--- config.mk ---
export PLATFORM = ihp-sg13g2
export DESIGN_NAME = major_state_seq
export DESIGN_NICKNAME = d
export VERILOG_FILES = /design/src/rtl/major_state_seq_pkg.sv /design/src/rtl/major_state_seq_timing_gen.sv /design/src/rtl/major_state_seq.sv
export SDC_FILE = /design/constraint.sdc
export NUM_CORES = 1
export LEC_CHECK = 0
export BUFFER_PORTS_ARGS = -buffer_cell sg13g2_buf_2
export CAP_MARGIN = 20
export CORE_AREA = 24 24 87 90
export DETAILED_ROUTE_END_ITERATION = 12
export DIE_AREA = 0 0 111 114
export PLACE_DENSITY_LB_ADDON = 0.08
export SLEW_MARGIN = 20
export SYNTH_ARGS = -nofsm -noshare
export SYNTH_HDL_FRONTEND = slang
export SYNTH_SLANG_ARGS = --single-unit
--- constraint.sdc ---
create_clock -name SYSCLK -period 1.03 [get_ports SYSCLK]
set_input_delay 0.206 -clock SYSCLK [delete_from_list [all_inputs] [get_ports SYSCLK]]
set_output_delay 0.206 -clock SYSCLK [all_outputs]
set_load 0.02 [all_outputs]
--- src/rtl/major_state_seq_pkg.sv ---
// Shared types and constants for the PDP-8 major-state sequencer.
package major_state_seq_pkg;

  typedef enum logic [1:0] {
    MS_IDLE  = 2'd0,
    MS_FETCH = 2'd1,
    MS_DEFER = 2'd2,
    MS_EXEC  = 2'd3
  } ms_state_e;

  localparam logic [2:0] OP_JMP = 3'd5;
  localparam logic [2:0] OP_IOT = 3'd6;
  localparam logic [2:0] OP_OPR = 3'd7;

  localparam int TP_W = 4;

  // True when the instruction finishes at the end of this state's T4.
  function automatic logic inst_complete(ms_state_e st, logic [2:0] op, logic ind);
    case (st)
      MS_FETCH: inst_complete = (op == OP_IOT) || (op == OP_OPR) || ((op == OP_JMP) && !ind);
      MS_DEFER: inst_complete = (op == OP_JMP);
      MS_EXEC:  inst_complete = 1'b1;
      default:  inst_complete = 1'b0;
    endcase
  endfunction

endpackage

--- src/rtl/major_state_seq_timing_gen.sv ---
// Time-pulse generator: T1..T4 tick counter with T2 memory stall and T2-entry strobe.
module timing_gen
  import major_state_seq_pkg::*;
(
  input  logic            i_clk_sys,
  input  logic            i_rst_b,
  input  logic            i_en,
  input  logic            i_mem_wait,
  output logic [TP_W-1:0] o_tp,
  output logic            o_last_tick,
  output logic            o_t2_stb
);

  logic [1:0] r_tick;
  logic       r_t2_stb;

  always_ff @(posedge i_clk_sys) begin
    if (!i_rst_b) begin
      r_tick   <= 2'd0;
      r_t2_stb <= 1'b0;
    end else begin
      // T1 never stalls, so leaving T1 always lands on the first T2 cycle.
      r_t2_stb <= i_en && (r_tick == 2'd0);
      if (!i_en)
        r_tick <= 2'd0;
      else if (!((r_tick == 2'd1) && i_mem_wait))
        r_tick <= r_tick + 2'd1;
    end
  end

  assign o_tp        = i_en ? (TP_W'(1) << r_tick) : '0;
  assign o_last_tick = i_en && (r_tick == 2'd3);
  assign o_t2_stb    = r_t2_stb;

endmodule

--- src/rtl/major_state_seq.sv ---
// PDP-8 major-state sequencer: steps FETCH/DEFER/EXEC and issues per-state strobes.
//
// state    | meaning
// MS_IDLE  | stopped; waits for run or step
// MS_FETCH | instruction fetch, ckFetch loads IR
// MS_DEFER | indirect address fetch
// MS_EXEC  | operand execute cycle
module major_state_seq
  import major_state_seq_pkg::*;
(
  input  logic            SYSCLK,
  input  logic            RESET,
  input  logic            run,
  input  logic            step,
  input  logic            hlt,
  input  logic            memWait,
  input  logic [2:0]      irOpcode,
  input  logic            irIndirect,
  output logic            stFetch,
  output logic            stDefer,
  output logic            stExec,
  output logic [TP_W-1:0] tp,
  output logic            ckFetch,
  output logic            ckDefer,
  output logic            ckExec,
  output logic            instDone,
  output logic            running
);

  ms_state_e r_state;
  logic      r_single;
  logic      r_inst_done;

  logic            w_running;
  logic            w_last;
  logic            w_t2_stb;
  logic [TP_W-1:0] w_tp;
  logic            w_complete;
  logic            w_stop;

  assign w_running  = (r_state != MS_IDLE);
  assign w_complete = inst_complete(r_state, irOpcode, irIndirect);
  assign w_stop     = !run || r_single || ((irOpcode == OP_OPR) && hlt);

  timing_gen u_timing (
    .i_clk_sys   (SYSCLK),
    .i_rst_b     (RESET),
    .i_en        (w_running),
    .i_mem_wait  (memWait),
    .o_tp        (w_tp),
    .o_last_tick (w_last),
    .o_t2_stb    (w_t2_stb)
  );

  always_ff @(posedge SYSCLK) begin
    if (!RESET) begin
      r_state     <= MS_IDLE;
      r_single    <= 1'b0;
      r_inst_done <= 1'b0;
    end else begin
      // Set on the T3->T4 edge so the pulse covers exactly the final T4.
      r_inst_done <= w_tp[2] && w_complete;
      case (r_state)
        MS_IDLE: begin
          if (run || step) begin
            r_state  <= MS_FETCH;
            r_single <= step;
          end
        end
        default: begin
          if (w_last) begin
            if (w_complete) begin
              if (w_stop) begin
                r_state  <= MS_IDLE;
                r_single <= 1'b0;
              end else begin
                r_state <= MS_FETCH;
              end
            end else if ((r_state == MS_FETCH) && irIndirect) begin
              r_state <= MS_DEFER;
            end else begin
              r_state <= MS_EXEC;
            end
          end
        end
      endcase
    end
  end

  assign stFetch  = (r_state == MS_FETCH);
  assign stDefer  = (r_state == MS_DEFER);
  assign stExec   = (r_state == MS_EXEC);
  assign tp       = w_tp;
  assign ckFetch  = w_t2_stb && (r_state == MS_FETCH);
  assign ckDefer  = w_t2_stb && (r_state == MS_DEFER);
  assign ckExec   = w_t2_stb && (r_state == MS_EXEC);
  assign instDone = r_inst_done;
  assign running  = w_running;

endmodule

==> results of run 1 <==
==> layer usage <==
layer   GRT usage  up-vias  part of all wire
Metal5          0        -                 0
Metal4          0        0           0.00098
Metal3    0.03922        2              0.52
Metal2    0.05669      206              0.48
Metal1          -      253                 -
==> sequential cells by signal, summed over array words and instances, names as in the netlist <==
name / count
u_timing.r_tick: 2
u_timing.o_t2_stb: 1
r_single: 1
instDone: 1
r_state: 2
==> stage by stage <==
| step | instances | total power [mW] |
|---|---|---|
| detailed placement | 84 | 0.6419 |
| floorplan | 61 | 0.5607 |
| global route | 88 | 0.8166 |
| finish | 88 | 0.7692 |
| global placement | 84 | 0.6430 |
| CTS | 88 | 0.7752 |
==> cell families (layout without fill, tap and decap cells) <==
kind of cell / count (synthesis) / count (layout) / share of synthesized area
AOI/OAI and AO/OA: 11 / 11 / 0.1365
buffers and inverters: 2 / 29 / 0.02084
DFF: 7 / 7 / 0.4375
other: 1 / 7 / 0.009260
and+or+nand+nor: 34 / 34 / 0.3959
==> cell type report <==
type / count / area share
clock buffer: 3 / 0.02517
clock inverter: 1 / 0.005034
inverter: 2 / 0.01510
multi-input combinational: 45 / 0.3960
sequential: 7 / 0.3205
tie: 7 / 0.04698
timing repair buffer: 23 / 0.1913
==> power groups by stage <==
stage | logic (mW) | clock network, mW | registers [mW]
detailed placement | 0.201 | 0 | 0.441
global placement | 0.203 | 0 | 0.440
finish | 0.204 | 0.126 | 0.439
floorplan | 0.122 | 0 | 0.438
CTS | 0.205 | 0.135 | 0.435
global route | 0.225 | 0.148 | 0.443
==> how the worst max path moves through the flow <==
stage	cells past startpoint	endpoint	from	slack (ns)
2_1_floorplan	2	ckFetch	r_state[0]	0.15
3_3_place_gp	5	r_single	r_state[1]	0.08
3_5_place_dp	5	r_single	r_state[1]	0.11
4_1_cts	3	tp[0]	r_state[0]	0.0007
5_1_grt	3	tp[3]	u_timing.r_tick[0]	0.01
6_report	3	tp[3]	r_state[0]	0.07
==> placed cells by master, fill, tap and decap left out, drive strengths merged, types with 2 or more instances in the layout <==
cell type / synthesis / layout
nand2b: 3 / 3
o21ai: 3 / 3
nor2b: 6 / 6
buf: 0 / 26
nor2: 5 / 5
nand3: 3 / 3
dfrbpq: 7 / 7
a21oi: 5 / 5
and2: 5 / 5
tiehi: 1 / 7
nand4: 2 / 2
a22oi: 2 / 2
inv: 2 / 3
nand2: 5 / 5
==> repair_timing <==
item                                    CTS  global route
pin swaps                                 0             1
endpoints found under the setup margin    1             8
resized for setup                         1             4
==> tightest hold or removal path, delay by kind of cell <==
family / cells / cell delay (ns)
AO/OA/AOI/OAI: 1 / 0.06
buffers and inverters: 1 / 0.06
AND/OR/NAND/NOR: 1 / 0.04
==> results.toml, run 1 <==
[drt]
wl_metal3_um = 1061
vias_per_cell = 5.239
routed_wl_um = 2035
wl_metal4_um = 2
wl_metal2_um = 971
first_pass_iters = 3
drc_errors = 0
dr.first_iter.drc_count = 20
wire_per_inst_um = 23.13
final_antenna_net_count = 0
via_count = 461

[die]
rows = 16
initial_core_util = 0.2061
die_h_um = 114
nWellTaps = 0
die_w_um = 111
fp.coreArea_mm2 = 0.003803
ios = 22
die_area_mm2 = 0.01265

[setup_path]
crit_family = "simple AND/OR/NAND/NOR gates"
reg2reg_slack_ns = 0.14
max_stage_delay_ns = 0.22
r2r_cells = 5
critPathRequiredTime_ns = 0.82
start_kind = "flop"
critical_path_buf_inv_count = 1
crit_chain = "nor2_2 -> nor2_1 -> buf_2"
r2r-start = "r_state[1]"
arrival_ns = 0.75
path_class = "reg -> out"
slowest_stage = "dfrbpq_2"
rr_endpoint = "r_single"
end_kind = "output pin"
cp_max_fo = 6

[sta]
post-route-period-util = 0.9289
period_needed_ns = 0.9568
rsz0062_at_grt = "no"
slew_headroom = 0.9177
worst_slew_pin_slew_ns = 0.2063
setup_viol = 0
fin_skew_ns = 0.004131
layout_setup_ws_ns = 0.07319
fin_hold_ws_ns = 0.2350
max_freq_mhz = 1045
slew_viol_final = 0
drv_fanout = 0
fin_setup_tns_ns = 0
final-hold-violation-count = 0

[clocking]
postCtsSetupRepairBufs = 0
cts_root_buffer = "buf_2"
clkLatencyLatePin_ns = 0.15
cts_max_path_buffers = 2
cts_buffers = 3
cts-htree-levels = 1
cts_tree = "built"
numClockSinks = 7
clk_pin_slew_ns = 0.05
postCtsHoldBufs = 0

[power]
comb_power_share = 0.265
pwr-share-clk = 0.164
p_sw_mw = 0.2048
swShare = 0.2662
p_leak_nw = 171.9
powerDensity_mw_per_mm2 = 711.3
sequentialPowerShare = 0.571
intPower_mw = 0.5642
max-vdd-ir-drop_uv = 3279

[synth]
ys.flop_type = "dfrbpq_1"
yosysWarnings = 1
seq_area_frac_synth = 0.4375
yosysMostFrequentCell = "dfrbpq_1"
synth_cell_type_count = 22
yosysTopAreaCell = "dfrbpq_1"
yosys.area.top_type_share = 0.4375
netlist_area_um2 = 783.8
syn_inst = 55
avgSynthCellArea_um2 = 14.25
synth.area.top_cells = "dfrbpq_1, nor2b_1, a21oi_1, and2_1, nand2_1"
ys_ff_latch = 7
synth_common_cells = "dfrbpq_1, nor2b_1, a21oi_1, and2_1"

[layout]
final_nets = 99
regArea_um2 = 346.6
diodes = 0
final_area_mm2 = 0.001081
multiInputGateArea_um2 = 428.2
drive_gt1_frac = 0.3636
final_core_util = 0.2844
fillers = 275
area_growth_pct = 37.96

[grt]
grt_max_degree = 7
grt_pass1_vias = 470
grt_overflow = 0
antenna_found_initial = 0
grt.total_usage = 0.02342
grt_pass1_wl_um = 3045

[placed_design]
pre_cts_ws_ns = 0.1059
post_dp_cell_area_mm2 = 0.001032
routabilityCongestion = 0.5196
dpl.hpwl_um = 1771
port_buffers = 21

[min_path]
min_delay_path_depth = 3
min_from = "memWait"
hp-class = "in -> reg"
whs_endpoint = "u_timing.r_tick[0]"

[flow_run]
drv_cap = 0

[run_status]
status = "complete, no violations"
Note: power is estimated with default switching activity, not from simulation.
==> run 2: changes to the inputs <==
--- a/config.mk
+++ b/config.mk
@@ -8,6 +8,7 @@
 export BUFFER_PORTS_ARGS = -buffer_cell sg13g2_buf_2
 export CAP_MARGIN = 20
 export CORE_AREA = 24 24 87 90
+export CTS_BUF_LIST = sg13g2_buf_8
 export DETAILED_ROUTE_END_ITERATION = 12
 export DIE_AREA = 0 0 111 114
 export PLACE_DENSITY_LB_ADDON = 0.08
==> run 2 against run 1 <==
  * Sequential cell count is the same
  * Worst hold slack better by 0.036 ns
  * Setup slack improved by 0.0086 ns
  * Sequential share of layout area shrank 1.6 points
  * Combinational power hardly changed
  * Critical path type unchanged
  * Count of clock-buffer cells in the layout unchanged
==> results.toml, run 2 (synthesized netlist as in run 1, its figures left out) <==
[sta]
drv_fanout = 0
slew_viol_final = 0
period_needed_ns = 0.9483
layout_setup_ws_ns = 0.08175
final-hold-violation-count = 0
worst_slew_pin_slew_ns = 0.2022
slew_headroom = 0.9194
setup_viol = 0
rsz0062_at_grt = "no"
max_freq_mhz = 1055
fin_skew_ns = 0.0007808
post-route-period-util = 0.9206
fin_hold_ws_ns = 0.2714
fin_setup_tns_ns = 0

[flow_run]
drv_cap = 0

[layout]
diodes = 0
final_nets = 99
area_growth_pct = 43.52
final_cell_mix = "buf_2, dfrbpq_1, tiehi, nor2b_1, and2_1"
mostFrequentLayoutCell = "buf_2"
drive_gt1_frac = 0.3409
top_regs = "r_state (2), u_timing.r_tick (2)"

[drt]
final_antenna_net_count = 0
routed_wl_um = 2048
first_pass_iters = 3
vias_per_cell = 5.284
dr.first_iter.drc_count = 17
drc_errors = 0
via_count = 465
wire_per_inst_um = 23.27

[setup_path]
max_stage_delay_ns = 0.22
startpoint = "r_state[0]"
start_kind = "flop"
critPathRequiredTime_ns = 0.82
path_class = "reg -> out"
crit_chain = "nor2_2 -> nor2_1 -> buf_2"
cp.depth = 3
end_kind = "output pin"
r2r_cells = 5
crit_family = "simple AND/OR/NAND/NOR gates"
arrival_ns = 0.74
r2r-start = "r_state[0]"
cp_max_fo = 6
critical_path_buf_inv_count = 1
slowest_stage = "dfrbpq_1"

[clocking]
clk_pin_slew_ns = 0.02
ctsResizeCount = 0
cts_buffers = 3
postCtsHoldBufs = 0
cts_tree = "built"
cts-htree-levels = 1
clkLatencyLatePin_ns = 0.12
cts_root_buffer = "buf_8"
cts_max_path_buffers = 2
numClockSinks = 7
postCtsSetupRepairBufs = 0

[min_path]
hp-class = "in -> reg"
min_from = "memWait"
min_delay_path_depth = 3

[power]
max-vdd-ir-drop_uv = 6760
fin_total_pwr_mw = 0.9431
powerDensity_mw_per_mm2 = 838.4
p_leak_nw = 170.1

[grt]
grt_pass1_wl_um = 3074
grt_max_degree = 7
grt_pass1_vias = 474
grt.total_usage = 0.02350
grt_overflow = 0
antenna_found_initial = 0

[die]
die_area_mm2 = 0.01265
initial_core_util = 0.2061
nWellTaps = 0
ios = 22
die_w_um = 111
rows = 16
fp.coreArea_mm2 = 0.003803
die_h_um = 114

[placed_design]
port_buffers = 21
pre_cts_ws_ns = 0.1059
dpl.hpwl_um = 1771
routabilityCongestion = 0.5196

[run_status]
status = "complete, no violations"
run 2: changes by cell type in the layout (fill, tap and decap cells not counted):
cell	previous run	this run
a21oi_1	5	4
a21oi_2	0	1
buf_1	1	2
buf_2	25	21
buf_8	0	3
dfrbpq_1	5	7
dfrbpq_2	2	0
run 2: path summary, 6_finish.rpt:
kind | to | slack, ns
setup / recovery | tp[3] | 0.08
hold / removal | u_timing.r_tick[0] | 0.27
setup reg to reg | r_state[0] | 0.14
hold reg to reg | r_single | 0.32
run 2: worst min-delay path: stages:
cell and delay [ns]:
buf_2 0.06, nand2b_1 0.04, a21oi_1 0.06
run 2: report_power, final:
part | internal (mW) | switching, mW
sequential | 0.415 | 0.0241
clock | 0.217 | 0.0839
combinational | 0.0899 | 0.114
run 2: area by class of cell:
| cell class | instances | area (um2) |
|---|---|---|
| timing repair buffer | 23 | 205.0 |
| fill | 272 | 2678 |
| inverter | 2 | 16.33 |
| clock inverter | 1 | 5.443 |
| tie | 7 | 50.80 |
| sequential | 7 | 342.9 |
| multi-input combinational | 45 | 433.6 |
| clock buffer | 3 | 70.76 |
run 2: stage by stage:
stage                     cell area, um2  instances    util
final                               1125         88  0.2958
after global routing                1125         88  0.2958
after CTS                           1109         88  0.2915
after detailed placement            1032         84  0.2715
after global placement              1032         84  0.2715
after floorplan                    827.4         61       -
run 2: per-layer routing:
metal	vias to the layer above	wire [um]	share of wire	global-route usage
Metal5	-	0	0	0
Metal3	0	1064	0.52	0.03922
Metal4	0	0	0	0
Metal1	255	-	-	-
Metal2	210	983	0.48	0.05708
==> run 3: changes to the inputs <==
--- a/config.mk
+++ b/config.mk
@@ -7,10 +7,10 @@
 export LEC_CHECK = 0
 export BUFFER_PORTS_ARGS = -buffer_cell sg13g2_buf_2
 export CAP_MARGIN = 20
-export CORE_AREA = 24 24 87 90
+export CORE_AREA = 22 22 85 88
 export CTS_BUF_LIST = sg13g2_buf_8
 export DETAILED_ROUTE_END_ITERATION = 12
-export DIE_AREA = 0 0 111 114
+export DIE_AREA = 0 0 107 110
 export PLACE_DENSITY_LB_ADDON = 0.08
 export SLEW_MARGIN = 20
 export SYNTH_ARGS = -nofsm -noshare
==> constraint.sdc (replaced) <==
create_clock -name SYSCLK -period 0.85 [get_ports SYSCLK]
set_input_delay 0.17 -clock SYSCLK [delete_from_list [all_inputs] [get_ports SYSCLK]]
set_output_delay 0.17 -clock SYSCLK [all_outputs]
set_load 0.02 [all_outputs]
==> run 3 against run 2 <==
  * First-iteration DRC count is 71% higher
  * Largest cell class unchanged
  * Combinational power rose by 81%
  * Critical endpoint is now tp[0]
  * Critical path depth increased by 1
  * Worst hold slack got worse by 0.042 ns
  * Register-to-register slack worse by 0.10 ns
  * The run now ends with setup timing unresolved
  * Setup slack got worse by 0.088 ns
  * Non-clock buffer count is 13 higher
  * Sequential cell count did not move
  * Via count increased by 8.6%
  * Clock skew rose by 0.00078 ns
  * Final cell count is 15% higher
  * Largest power group unchanged
  * Design area increased by 17%
  * Critical path type unchanged
==> results.toml, run 3 (synthesized netlist as in run 1, its figures left out) <==
[setup_path]
start_kind = "flop"
rr_endpoint = "r_single"
arrival_ns = 0.69
reg2reg_slack_ns = 0.04
r2r_cells = 5
path_class = "reg -> out"
crit_chain = "nor2_2 -> buf_2 -> nor3_2 -> buf_2"
max_stage_delay_ns = 0.21
cp_max_fo = 6
r2r-start = "r_state[0]"
slowest_stage = "dfrbpq_2"
critPathRequiredTime_ns = 0.68
end_kind = "output pin"
path_common_cell = "buf_2"

[layout]
top_regs = "r_state (2), u_timing.r_tick (2)"
fillers = 293
mostFrequentLayoutCell = "buf_2"
final_core_util = 0.3256
drive_gt1_frac = 0.4257
final_nets = 112
fin_cells = 101
area_growth_pct = 67.82
final_cell_mix = "buf_2, buf_1, buf_8, tiehi"
diodes = 0
final_area_mm2 = 0.001315

[die]
die_w_um = 107
initial_core_util = 0.1940
ios = 22
die_h_um = 110
nWellTaps = 0
rows = 17
die_area_mm2 = 0.01177
fp.coreArea_mm2 = 0.004041

[power]
p_leak_nw = 174.1
max-vdd-ir-drop_uv = 7524
powerDensity_mw_per_mm2 = 967.2

[grt]
grt_overflow = 0
antenna_found_initial = 0
grt.total_usage = 0.02615
grt_pass1_vias = 524
grt_pass1_wl_um = 3196
grt_max_degree = 8

[sta]
fin_skew_ns = 0.001561
rsz0062_at_grt = "yes"
post-route-period-util = 1.007
worst_slew_pin_slew_ns = 0.2397
slew_viol_final = 0
final-hold-violation-count = 0
layout_setup_ws_ns = -0.006009
period_needed_ns = 0.8560
drv_fanout = 0
max_freq_mhz = 1168
setup_viol = 2
slew_headroom = 0.9044

[placed_design]
port_buffers = 21
placed_cells_incl_taps = 89
dpl.hpwl_um = 1749
pre_cts_ws_ns = -0.03030
post_dp_cell_area_mm2 = 0.001076
routabilityCongestion = 0.4829

[clocking]
clkLatencyLatePin_ns = 0.12
numClockSinks = 7
cts_max_path_buffers = 2
cts-htree-levels = 1
cts_tree = "built"
clk_pin_slew_ns = 0.02
cts_buffers = 3
cts_root_buffer = "buf_8"

[drt]
dr.first_iter.drc_count = 29
routed_wl_um = 2170
wire_per_inst_um = 21.49
drc_errors = 0
final_antenna_net_count = 0
first_pass_iters = 4
vias_per_cell = 5.000
via_count = 505

[min_path]
whs_endpoint = "u_timing.o_t2_stb"
min_from = "RESET"
min_delay_path_depth = 2
hp-class = "in -> reg"

[run_status]
failed_checks = "setup timing"
status = "complete, but fails checks"

[flow_run]
drv_cap = 0
## run 3: critical path: cells and delay by family, from the launching register on
kind                   cells  cell delay [ns]
DFF                        1             0.21
and+or+nand+nor            2             0.15
buffers and inverters      2             0.21
## run 3: what timing repair did
action	4_1_cts	5_1_grt
hold buffers	0	0
setup buffers	6	3
gates resized for setup	10	8
pin swaps	2	6
setup endpoints to repair	12	12
## run 3: area by class of cell
| class | count | area [um2] | share of cell area |
|---|---|---|---|
| Multi-Input combinational cell | 45 | 450.0 | 0.3421 |
| Clock buffer | 3 | 70.76 | 0.05379 |
| Inverter | 2 | 16.33 | 0.01241 |
| Tie cell | 7 | 50.80 | 0.03862 |
| Sequential cell | 7 | 350.2 | 0.2662 |
| Timing Repair Buffer | 36 | 372.0 | 0.2828 |
| Clock inverter | 1 | 5.443 | 0.004138 |
## run 3: how the worst max path moves through the flow
| stage | from | end | slack [ns] | cells past startpoint |
|---|---|---|---|---|
| after detailed placement | irOpcode[0] | r_state[0] | -0.03 | 5 |
| final | r_state[1] | tp[0] | -0.006 | 4 |
| after CTS | r_state[1] | tp[2] | -0.03 | 4 |
| after global routing | r_state[1] | ckFetch | -0.05 | 4 |
| after floorplan | r_state[0] | ckFetch | 0.005 | 2 |
| after global placement | irOpcode[0] | r_state[0] | -0.03 | 5 |
## run 3: stage by stage
| stage | setup TNS, ns | power, mW | hold slack, ns |
|---|---|---|---|
| detailed placement | -0.05143 | 0.8108 | 0.3115 |
| finish | -0.007603 | 1.272 | 0.2291 |
| global placement | -0.05334 | 0.8101 | 0.3143 |
| floorplan | 0 | 0.6836 | 0.2565 |
| CTS | -0.1039 | 1.237 | 0.2290 |
| global route | -0.3423 | 1.335 | 0.2404 |
## run 3: where the power goes
part           internal [mW]  switching (mW)
registers              0.508          0.0279
logic                  0.202           0.168
clock network          0.263           0.103
## run 3: per-layer routing
metal,wire (um),GRT usage,share of wire
Metal5,0,0,0
Metal4,41,0,0.019
Metal3,1009,0.04108,0.46
Metal2,1119,0.06618,0.52
